### config.mk
export PLATFORM = asap7
export DESIGN_NAME = multi_spi_tx
export DESIGN_NICKNAME = d
export VERILOG_FILES = /design/src/rtl/multi_spi_tx.sv
export SDC_FILE = /design/constraint.sdc
export NUM_CORES = 1
export LEC_CHECK = 0
export ABC_AREA = 1
export ABC_CLOCK_PERIOD_IN_PS = 240
export BUFFER_PORTS_ARGS = -buffer_cell BUFx2_ASAP7_75t_R
export CORE_ASPECT_RATIO = 0.75
export CORE_MARGIN = 1
export CORE_UTILIZATION = 43
export CORNER = TC
export DETAILED_ROUTE_END_ITERATION = 7
export GPL_TIMING_DRIVEN = 0
export PLACE_DENSITY = 0.68
export SLEW_MARGIN = 20
export SYNTH_ARGS = -nofsm -noshare
export SYNTH_HDL_FRONTEND = slang
export SYNTH_SLANG_ARGS = --single-unit
### constraint.sdc
# times in ps, capacitances in fF
create_clock -name clk -period 240 [get_ports clk]
set_clock_uncertainty 10 [all_clocks]
set_input_delay 36 -clock clk [delete_from_list [all_inputs] [get_ports clk]]
set_output_delay 36 -clock clk [all_outputs]
set_load 0.5 [all_outputs]
### src/rtl/multi_spi_tx.sv
// multi_spi_tx: nibble-wide serializer for one channel of the select-addressed MultiSPI link.
// A captured word leaves MSB nibble first, one nibble per host beat addressed to CHAN_ID.
// Outputs are registers updated alongside the state, so they never depend on inputs directly.
module multi_spi_tx #(
    parameter int         REGSIZE = 32,
    parameter logic [1:0] CHAN_ID = 2'd1
) (
    input  logic               clk,
    input  logic               rst,
    input  logic               load,
    input  logic [REGSIZE-1:0] data_in,
    input  logic [1:0]         S,
    input  logic               rd,
    output logic [3:0]         O,
    output logic               o_valid,
    output logic               busy,
    output logic               done
);

    localparam int NIB = REGSIZE / 4;
    localparam int CW  = $clog2(NIB) + 1;

    typedef enum logic [1:0] {
        IDLE = 2'd0,
        SEND = 2'd1,
        DONE = 2'd2
    } state_t;

    state_t             state;
    logic [REGSIZE-1:0] shreg;
    logic [CW-1:0]      cnt;
    logic               beat;

    // A beat is a host strobe addressed to this channel; strobes for other channels are ignored.
    assign beat = rd && (S == CHAN_ID);

    // Transfer FSM; O/o_valid/busy/done are loaded with the values the next state presents.
    always_ff @(posedge clk) begin
        if (rst) begin
            state   <= IDLE;
            shreg   <= '0;
            cnt     <= '0;
            O       <= 4'h0;
            o_valid <= 1'b0;
            busy    <= 1'b0;
            done    <= 1'b0;
        end else begin
            case (state)
                IDLE: begin
                    O       <= 4'h0;
                    o_valid <= 1'b0;
                    busy    <= 1'b0;
                    done    <= 1'b0;
                    // A strobe arriving with load consumes nothing: the word is only just captured.
                    if (load) begin
                        shreg   <= data_in;
                        cnt     <= CW'(NIB);
                        O       <= data_in[REGSIZE-1 -: 4];
                        o_valid <= 1'b1;
                        busy    <= 1'b1;
                        state   <= SEND;
                    end
                end
                SEND: begin
                    if (beat) begin
                        shreg <= shreg << 4;
                        cnt   <= cnt - CW'(1);
                        if (cnt == CW'(1)) begin
                            O       <= 4'h0;
                            o_valid <= 1'b0;
                            done    <= 1'b1;
                            state   <= DONE;
                        end else begin
                            O <= shreg[REGSIZE-5 -: 4];
                        end
                    end
                end
                DONE: begin
                    O       <= 4'h0;
                    o_valid <= 1'b0;
                    busy    <= 1'b0;
                    done    <= 1'b0;
                    state   <= IDLE;
                end
                default: begin
                    O       <= 4'h0;
                    o_valid <= 1'b0;
                    busy    <= 1'b0;
                    done    <= 1'b0;
                    state   <= IDLE;
                end
            endcase
        end
    end

endmodule

==> results of run 1 <==
routing by layer:
layer / global-route usage (%) / share of wire, % / vias to the layer above
M4: 2.74 / 8.1 / 26
M5: 2.11 / 4.1 / 0
M1: - / - / 1018
M6: 0 / 0 / 0
M7: 0 / 0 / -
M3: 11.7 / 42 / 96
M2: 15.5 / 46 / 1221
area by class of cell:
type                            count  area [um^2]  share of cell area, %
Clock buffer                        8        0.583                   1.43
Timing Repair Buffer               64         5.02                   12.3
Buffer                             13         1.37                   3.36
Multi-Input combinational cell    183         18.2                   44.6
Inverter                           45         2.07                   5.08
Tap cell                           54         1.57                   3.87
Sequential cell                    41         12.0                   29.3
flip-flops by register name, summed over array words and instances (netlist names):
register and count:
shreg 28, O 4, cnt 4, state 2, busy 1, done 1, o_valid 1
critical path: cells and delay by family, from the launching register on:
| kind | cells | cell delay [ps] |
|---|---|---|
| simple gates | 2 | 42 |
| flops | 1 | 75 |
| compound gates | 2 | 38 |
| buf+inv | 2 | 61 |
layout by cell type (no fill, tap or decap):
cell / n
INVx2: 2
OA21x2: 1
AO21x1: 25
AND2x2: 2
NAND3x1: 3
NAND2x2: 3
AO22x1: 1
XNOR2x2: 1
BUFx2: 68
BUFx12f: 1
OR3x1: 4
DFFHQNx1: 41
NOR2x2: 1
INVx3: 1
BUFx6f: 6
INVx1: 41
NAND2x1: 12
BUFx3: 10
NOR2x1: 76
INVx4: 1
AOI21x1: 16
OAI21x1: 38
kinds of logic (layout without fill, tap and decap cells):
group / after synthesis / count (layout) / synth area share, %
buffers and inverters: 58 / 130 / 9.80
AOI/OAI and AO/OA: 81 / 81 / 26.2
DFF: 41 / 41 / 35.9
xor gates and xnor gates: 1 / 1 / 0.481
and+or+nand+nor: 101 / 101 / 27.7
where the power goes:
| part | leakage [uW] | internal, uW | total [uW] | switching, uW |
|---|---|---|---|---|
| combinational | 0.0220 | 68.3 | 156 | 88.2 |
| clock | 0.000546 | 33.5 | 96.3 | 62.8 |
| sequential | 0.00923 | 226 | 237 | 11.2 |
through the flow:
step                total power, uW  utilization (%)  setup TNS (ps)  cell area (um^2)  hold WS, ps
CTS                             491             55.0          -0.240              40.5         3.61
detailed placement              388             51.7           -1047              38.0         43.6
finish                          490             55.3          -0.279              40.7         5.40
floorplan                       362                -            -314              33.3         34.7
global placement                387             51.7           -1004              38.0         43.1
global route                    508             55.3            -154              40.7         1.28
path summary, 6_finish.rpt:
| check | cells after the start | to | startpoint | slack, ps |
|---|---|---|---|---|
| worst max-delay path | 6 | shreg[9] | state[1] | -0.3 |
| worst min-delay path | 4 | shreg[10] | data_in[10] | 5 |
| worst max register to register | 6 | shreg[9] | state[1] | -0.3 |
| worst min register to register | 1 | shreg[2] | shreg[2] | 42 |
repair_timing:
item                                   CTS  global route
resized for setup                        8             1
setup buffers                            9             2
gates cloned                             1             0
setup endpoints to repair               38            36
hold buffers                             9             0
endpoints found under the hold margin   11             0
pin swaps                                2             2
==> run summary, run 1 <==
On the worst path, the slowest cell contributes a delay of about 75 ps. The number of non-filler instances in the completed layout is ~410. The detailed-route wire length is between 500 and 600 um.

The largest area contributor in the netlist is DFFHQNx1. The measured slew at the worst slew-check pin is about 70 ps. The total via count in the routed design is 2361. In the synthesized netlist, the cells that appear most often are NOR2x1, INVx1, DFFHQNx1, OAI21x1, AO21x1.

The share of the cycle needed by the critical path after routing came out at 100%. The final worst setup slack came out at -0.279 ps. Compared with the post-synthesis result, the final layout area differs by 22.2%.

The total number of yosys warnings is 1. The CTS tree is done. The HPWL after detailed placement came out at 447 um. The level count of the clock H-tree is 2. For this design, the slowest cell found on the critical path is DFFHQNx1. STA classifies the critical path startpoint as a flop. Synthesis produced a netlist with a net count of 320.

The final-layout fill cell count is roughly 440. The proportion of layout cells with a drive suffix above 1 came out at a little over a quarter. The number of distinct library cells after synthesis is 19. The number of detailed-route iterations in the first pass came out at 2. The worst slack at placement is -36.1 ps.

The arrival time reported for the critical path endpoint came out at between 200 and 300 ps. The routed design uses approximately 240 um of M3 wire. The number of remaining DRC errors is 0. The worst-skew pair later-pin latency is 53 ps. The total grt overflow is 0. The y dimension of the die came out at roughly 9.6 um. The number of failing setup endpoints in the final timing report is 1.

The async set-reset flop share out of synthesis came out at 0%. The maximum clock path buffer count came out at 2. The maximum vdd drop is around 0.0035 V. The routed wirelength normalized by instance count is 1.43 um. The number of cells produced by synthesis came out at 282. The data required time at the worst endpoint is 271 ps. The buffer type at the clock tree root is BUFx2.

The maximum clock frequency came out at 4160 MHz. Entering global routing, the biggest net connects 12 pins. The area of the mapped netlist is between 30 and 40 um^2.

Setup repair after global routing could not meet its margin everywhere. The number of max-cap violations is 0. The CTS buffer count is 5. In the final routing, the length of wire on M2 measures approximately 270 um. The remaining max-slew budget at the tightest pin came out at around 80%. The total inserted antenna cells came out at 0. The leading register cell type out of synthesis is DFFHQNx1. After synthesis, flip-flops and latches occupy 35.9% of the total area.

The via count of the first global-routing pass came to roughly 2300. The total count of max-transition violations in the final report is 0. In the routed layout, each cell is associated on average with a via count of ~5.8. In this run the static leakage power is ~0.032 uW. Clock-pin slew was measured on the worst setup and hold paths at 36 ps. The number of cells after detailed placement came out at about 380.

In the post-synthesis netlist, the biggest area contributors are DFFHQNx1, NOR2x1, OAI21x1. The post-layout minimum cycle time is approximately 240 ps. The synthesized design contains 41 register bits.

The worst hold path belongs to the class in2reg. The synthesized design devotes to its leading area cell type 35.9% of total area. Along the worst path, the maximum fanout reaches 8.

The quantity of I/O buffers inserted on ports is 43. The clock drives 41 sinks. The effective utilization at floorplan is 45.3%.

Walking the worst path, the cells encountered are NAND2x2, BUFx3, OAI21x1, BUFx3, OAI21x1, NOR2x1. The count of boundary I/O pins came out at 45. Routability-driven placement finished with a final weighted congestion of around 0.52.

The number of nets with antenna violations after routing came out at 0. The wire length of the first global-routing pass came out at about 1000 um. The width of the chip is approximately 12 um. The worst setup path is of the reg2reg kind. The mean cell area of the mapped netlist is about 0.12 um^2. The power per cell area came out at ~12000 mW/mm^2. The worst setup path is captured at a flop. The final layout contains 391 nets. The detailed-routed wire length on M4 is 47 um. The DRC marker count from the first detailed-route iteration came out at 21. The total count of hold-check failures in the final report is 0. In this run the core area contains 27 standard-cell rows.

The full die area came out at between 100 and 150 um^2. The overall global routing resource usage came out at under 10%. The flow ran to the end, but the final reports show violations. The area of the core is 73.6 um^2. By instance count, the leading cell after synthesis is NOR2x1. The final reports fail on setup timing.
Power figures use the tool's default switching activity.
==> run 2: changes to the inputs <==
--- a/config.mk
+++ b/config.mk
@@ -10,11 +10,10 @@
 export BUFFER_PORTS_ARGS = -buffer_cell BUFx2_ASAP7_75t_R
 export CORE_ASPECT_RATIO = 0.75
 export CORE_MARGIN = 1
-export CORE_UTILIZATION = 43
+export CORE_UTILIZATION = 35
 export CORNER = TC
 export DETAILED_ROUTE_END_ITERATION = 7
 export GPL_TIMING_DRIVEN = 0
-export PLACE_DENSITY = 0.68
 export SLEW_MARGIN = 20
 export SYNTH_ARGS = -nofsm -noshare
 export SYNTH_HDL_FRONTEND = slang
==> run 2 against run 1 <==
  * The run now ends clean
  * Die area is 18% higher
  * Via count is 2.7% lower
  * Cell count is 2.7% higher
  * Critical path depth stayed put
  * Hold slack worse by 0.35 ps
  * Clock-buffer cell count is 2 lower
  * First-iteration DRC count is 43% higher
  * Non-clock buffer count is 3 higher
  * Critical path type unchanged
==> run summary, run 2 (synthesis gave the netlist of run 1 again) <==
The worst-skew pair later-pin latency is between 50 and 60 ps. The final critical path takes up 98.6% of the cycle. The y dimension of the die came out at 10.5 um. The effective utilization at floorplan came out at between 30 and 40%. Cells with a size suffix above 1 make up 28.3% of the layout. The floorplan step defined a core boundary enclosing between 90 and 100 um^2. Wires add up to between 500 and 600 um.

The routed wirelength normalized by instance count is roughly 1.4 um. The wire length of the first global-routing pass is roughly 1000 um. The finished layout holds 419 standard cells, fillers aside. The path class of the lowest-slack min-delay path is in2reg. The kind of end point of the critical path is a flop. The register ranked first by flip-flop count is shreg. Leaving out fill and tap cells, the most frequent cells in the layout are NOR2x1, BUFx2, DFFHQNx1, INVx1, OAI21x1. The area taken by flip-flops and latches came out at between 10 and 15 um^2.

The data required time at the worst endpoint came out at 275 ps. The number of detailed-route iterations in the first pass came out at 2. The analysis attributes to cell leakage a power of approximately 0.033 uW. The total count of hold-check failures in the final report is 0. Dividing the detail-routed via count by the number of cells gives between 5 and 6. For this run, design rule violations remaining after detail routing come to 0. The flip-flop count of the largest register, all copies and words added is 28. The run finished with clean final reports. Summing internal, switching and leakage power gives roughly 520 uW.

The remaining max-slew budget at the tightest pin came out at roughly four fifths. The congestion estimate from routability-driven global placement came to about 0.50. The CTS clock-pin slew for the worst setup and hold paths came out at ~26 ps. The total inserted antenna cells is 0. The net count reported at finish came out at roughly 400. The arrival time reported for the critical path endpoint came out at around 270 ps. The count of boundary I/O pins came out at between 40 and 50. The worst setup path is launched from a flop.

The quantity of I/O buffers inserted on ports came out at 43. The total count of max-transition violations in the final report is 0. The maximum clock path buffer count came out at 2. Global routing used ~5.6% of the available tracks across all layers. The type of the worst setup path is reg2reg. The measured slew at the worst slew-check pin is about 70 ps. The area added between synthesis and finish is 24.5%. Row generation in the floorplan step produced 31 rows. The number of failing setup endpoints in the final timing report is 0. The CTS buffer count came out at 5. The pin count of the biggest net entering global routing is 14.

The full die area is between 100 and 150 um^2. The worst slack at placement came out at -38.1 ps. CTS saw just over 40 sinks. In this run the worst path has a maximum fanout of 6. The via count of the first global-routing pass came to around 2300. The number of placed instances, taps included, is ~390. Based on the critical path, the design can be clocked at up to 4230 MHz. The total via count in the routed design is approximately 2300. The number of max-cap violations is 0. The buffer type at the clock tree root is BUFx4. The level count of the clock H-tree is 2. The final-layout fill cell count is about 530. The HPWL after detailed placement came out at between 400 and 500 um. The post-layout minimum cycle time is between 200 and 250 ps. The final-layout setup total negative slack came out at 0 ps.

TritonCTS built the clock tree. The final worst setup slack is 3.44 ps. In the final layout, the registers with the most flip-flops are shreg (28), O (4), cnt (4). The die is between 10 and 15 um wide. The area of combinational cells with multiple inputs came out at between 15 and 20 um^2. Leaving out fill and tap cells, the most frequent cell in the layout is NOR2x1.

The count of nets left with antenna violations once routing finished came out at 0. Setup repair after global routing could not meet its margin everywhere. The DRC marker count from the first detailed-route iteration is 30. The power per cell area is ~13000 mW/mm^2.

The maximum vdd drop came out at 0.00532 V. Global routing finished with a remaining overflow of 0.
[run 2: timing repair]
action / 4_1_cts / 5_1_grt
resized for setup: 3 / 11
setup buffers: 7 / 6
hold endpoints to repair: 11 / 0
cloned: 1 / 1
hold buffers: 9 / 0
endpoints found under the setup margin: 38 / 26
pin swaps: 2 / 12
[run 2: power by group]
group          internal (uW)  switching [uW]  total [uW]
combinational           69.4            89.0         158
clock                   58.6            69.9         129
sequential               227            11.0         238
[run 2: critical path, cell delays in order, from the launching register on]
cell	delay [ps]
DFFHQNx1	72
NAND2x2	26
BUFx6f	25
OAI21x1	28
BUFx3	35
OAI21x1	13
NOR2x1	14
[run 2: worst paths after layout]
check	cells past startpoint	slack [ps]	start	end
setup / recovery	6	3	state[1]	shreg[6]
hold / removal	4	5	data_in[15]	shreg[15]
setup reg to reg	6	3	state[1]	shreg[6]
hold reg to reg	1	43	shreg[2]	shreg[2]
[run 2: per-stage QoR]
| step | hold slack, ps | utilization [%] | instance area (um^2) |
|---|---|---|---|
| after floorplan | 34.7 | - | 33.3 |
| after global placement | 43.1 | 40.7 | 38.3 |
| after detailed placement | 43.3 | 40.7 | 38.3 |
| after CTS | 3.41 | 43.2 | 40.6 |
| after global routing | 2.05 | 44.1 | 41.5 |
| final | 5.05 | 44.1 | 41.5 |
[run 2: cell type report]
class / count / share of cell area, %
clock buffer: 6 / 1.72
inverter: 45 / 4.99
clock inverter: 2 / 0.351
multi-input combinational: 183 / 43.9
buffer: 13 / 3.27
tap: 62 / 4.36
sequential: 41 / 28.8
timing repair buffer: 67 / 12.6
[run 2: per-layer routing]
metal	up-vias	global-route usage, %	wire length (um)
M6	0	0	0
M7	-	0	0
M4	25	2.67	49
M1	1024	-	-
M2	1161	13.3	280
M3	87	9.69	243
M5	0	1.78	21
==> run 3: changes to the inputs <==
--- a/config.mk
+++ b/config.mk
@@ -12,6 +12,7 @@
 export CORE_MARGIN = 1
 export CORE_UTILIZATION = 35
 export CORNER = TC
+export CTS_BUF_LIST = BUFx8_ASAP7_75t_R BUFx16f_ASAP7_75t_R
 export DETAILED_ROUTE_END_ITERATION = 7
 export GPL_TIMING_DRIVEN = 0
 export SLEW_MARGIN = 20
==> constraint.sdc (replaced) <==
# times in ps, capacitances in fF
create_clock -name clk -period 240 [get_ports clk]
set_clock_uncertainty 10 [all_clocks]
set_input_delay 36 -clock clk [delete_from_list [all_inputs] [get_ports clk]]
set_output_delay 36 -clock clk [all_outputs]
set_load 5 [all_outputs]
==> run 3 against run 2 <==
  * Clock power is 15% higher
  * Register-to-register slack hardly changed
  * Critical path type unchanged
  * Via count is 2.9% lower
  * Wire length is 2.0% lower
  * Die area stayed put
  * Core utilization is 1.1 points lower
  * Critical path depth is 1 lower
  * Combinational power is 3% lower
  * Maximum frequency is 0.21% lower
  * Highest routed layer unchanged
  * Sequential power hardly changed
  * Non-clock buffer count is 12 lower
==> run summary, run 3 (synthesis gave the netlist of run 1 again) <==
The flow ran to the end, and the final reports show no timing, DRC or antenna violations. The final worst setup slack came out at about 3 ps. Routability-driven placement finished with a final weighted congestion of ~0.50. The proportion of layout cells with a drive suffix above 1 came out at 25.5%. The total count of hold-check failures in the final report is 0. The total grt overflow is 0. The stage delay of the slowest cell on the critical path is between 60 and 70 ps.

The CTS clock-pin slew for the worst setup and hold paths is about 17 ps. Following the worst setup path forward leads to its endpoint at O[0]. The number of nets with antenna violations after routing came out at 0.

The pin count of the biggest net entering global routing came out at 14. The y dimension of the die came out at between 10 and 15 um. At the pin with the least slew margin, the transition time is 69.3 ps. In this run the deepest clock path goes through 2 buffers.

Leaving out fill and tap cells, the most frequent cells in the layout are NOR2x1, BUFx2, DFFHQNx1, INVx1, OAI21x1. Ranked by flip-flop count, first place goes to shreg. The overall global routing resource usage is under 10%. The worst min-delay path startpoint is rst.

Hold timing on the final database bottoms out at a slack of approximately 3.8 ps. The worst hold path belongs to the class in2reg. The total chip power is 542 uW. The width of the chip is between 10 and 15 um.

The DRC marker count from the first detailed-route iteration is 32. The effective utilization at floorplan is between 30% and 40%. The HPWL after detailed placement came out at ~450 um.

Wires add up to 583 um. The area taken by flip-flops and latches came out at ~12 um^2. Power spread over the standard cell area amounts to ~13000 mW/mm^2. The area of the core came out at about 94 um^2. The full die area is 139 um^2. The arrival time reported for the critical path endpoint is around 260 ps.

From synthesis to final layout, the design area changed by 21.5%. The type of origin of the critical path is a flop. The library cell appearing most often on the critical path is AOI21x1. The wire length of the first global-routing pass is between 900 and 1000 um. On the critical path the largest part of the delay comes from flip-flops. The layout has between 500 and 600 filler cells. Max-cap violations in this run came to 0.

The data required time at the worst endpoint came out at 267 ps. The endpoint identified for the worst register-to-register timing path is O[0]. On the critical path, the stage with the largest delay is an instance of DFFHQNx1. Clock tree synthesis found a total of about 40 sinks.

The flip-flop count of the largest register, all copies and words added came out at 28. IR analysis of the VDD net gives a maximum drop of between 0.006 and 0.007 V. Together, buffers and inverters on the worst path number 1. between 40 and 50 I/O pins were placed. The most critical setup path has its startpoint at state[1].

The buffer type at the clock tree root is BUFx8. The net count reported at finish is 382. The remaining max-slew budget at the tightest pin came out at roughly four fifths. The worst setup path is captured at a flop.

Summing all multi-input logic gate instances after layout gives roughly 18 um^2. The final route contains between 2000 and 2500 vias. The critical path depth came out at 5. The share of the cycle needed by the critical path after routing is a little over nine tenths. In the final layout, the registers with the most flip-flops are shreg (28), O (4), cnt (4). OpenSTA, run right after detailed placement, puts the worst setup slack at -38.1 ps.

The type of the worst setup path is reg2reg. The standard-cell row count is 31. 0 antenna diodes ended up in the layout. Buffers inserted during clock tree synthesis total 5. The via count normalized by instance count came out at approximately 5.5. The launch instance of the worst register-to-register path is state[1]. The later pin in the worst-skew pair is clocked with a latency of approximately 48 ps. The count of buffers added on input and output ports is 43. Setup repair after global routing could not meet its margin everywhere. The CTS tree is done.

The post-layout minimum cycle time is 237 ps. The library cell used most frequently in the layout, excluding fill and tap cells, is NOR2x1. After detailed routing, the number of remaining DRC violations is 0. Derived from the worst setup path, the maximum achievable clock frequency is around 4200 MHz. The total count of max-transition violations in the final report is 0. The number of detailed-route iterations in the first pass came out at 2.

The critical path goes through NAND2x2, BUFx2, AOI21x1, NAND2x1, AOI21x1. After detailed routing, the average wire length per cell comes to 1.43 um. Counting cells, the worst reg-to-reg path comes to 5. The slack of the worst reg-to-reg path is between 2 and 3 ps. Setup violations remaining at the end of the flow were counted as 0.

The H-tree was split into 2 levels. The leakage power summed over all cells came out at between 0.03 and 0.04 uW. The via count of the first global-routing pass is about 2300.

The highest fanout seen on the critical path came out at 10.
## run 3: cell types whose count changed in the layout (fill, tap and decap cells not counted), sizes merged
cell  delta
BUF     -13
INV      +1
## run 3: final cells by class
cell class                      instances  share of cell area, %
Timing Repair Buffer                   55                   10.3
Clock inverter                          3                  0.504
Buffer                                 13                   3.06
Inverter                               45                   5.08
Clock buffer                            5                   2.16
Tap cell                               62                   4.47
Multi-Input combinational cell        183                   44.9
Sequential cell                        41                   29.5
## run 3: metal layers
| metal | up-vias | global-route usage [%] | wire length [um] | share of wire, % |
|---|---|---|---|---|
| M4 | 25 | 2.58 | 46 | 7.9 |
| M7 | - | 0 | 0 | 0 |
| M2 | 1120 | 13.3 | 280 | 48 |
| M1 | 1000 | - | - | - |
| M5 | 0 | 1.84 | 22 | 3.8 |
| M6 | 0 | 0 | 0 | 0 |
| M3 | 86 | 9.63 | 234 | 40 |
## run 3: timing repair
| item | 4_1_cts | 5_1_grt |
|---|---|---|
| setup buffers | 7 | 0 |
| endpoints found under the hold margin | 4 | 0 |
| pin swaps | 2 | 1 |
| resized for setup | 3 | 1 |
| cloned | 1 | 0 |
| hold buffers | 4 | 0 |
| setup endpoints to repair | 38 | 23 |
## run 3: how the worst min path moves through the flow
| stage | to | slack [ps] | cells after the start |
|---|---|---|---|
| finish | o_valid | 4 | 2 |
| global route | o_valid | 4 | 2 |
| CTS | o_valid | 3 | 2 |
| detailed placement | shreg[2] | 43 | 1 |
| global placement | shreg[0] | 43 | 1 |
| floorplan | O[0] | 35 | 2 |
## run 3: power by group
group	internal (uW)	switching (uW)	total [uW]	leakage [uW]
Clock	75.5	72.9	148	0.00140
Sequential	228	11.1	239	0.00923
Combinational	62.7	91.6	154	0.0207
## run 3: worst register-to-register path, delay by kind of cell (launching register included)
| kind | cells | stage delay (ps) |
|---|---|---|
| AOI/OAI and AO/OA | 2 | 58 |
| and+or+nand+nor | 2 | 45 |
| buffers and inverters | 1 | 44 |
| DFF | 1 | 69 |
## run 3: through the flow
step | area, um^2 | util, % | instances | setup TNS [ps]
floorplan | 33.3 | - | 282 | -314
global placement | 38.3 | 40.7 | 387 | -1066
detailed placement | 38.3 | 40.7 | 387 | -1109
CTS | 40.4 | 43.0 | 407 | 0
global route | 40.5 | 43.1 | 407 | -78.8
finish | 40.5 | 43.1 | 407 | 0
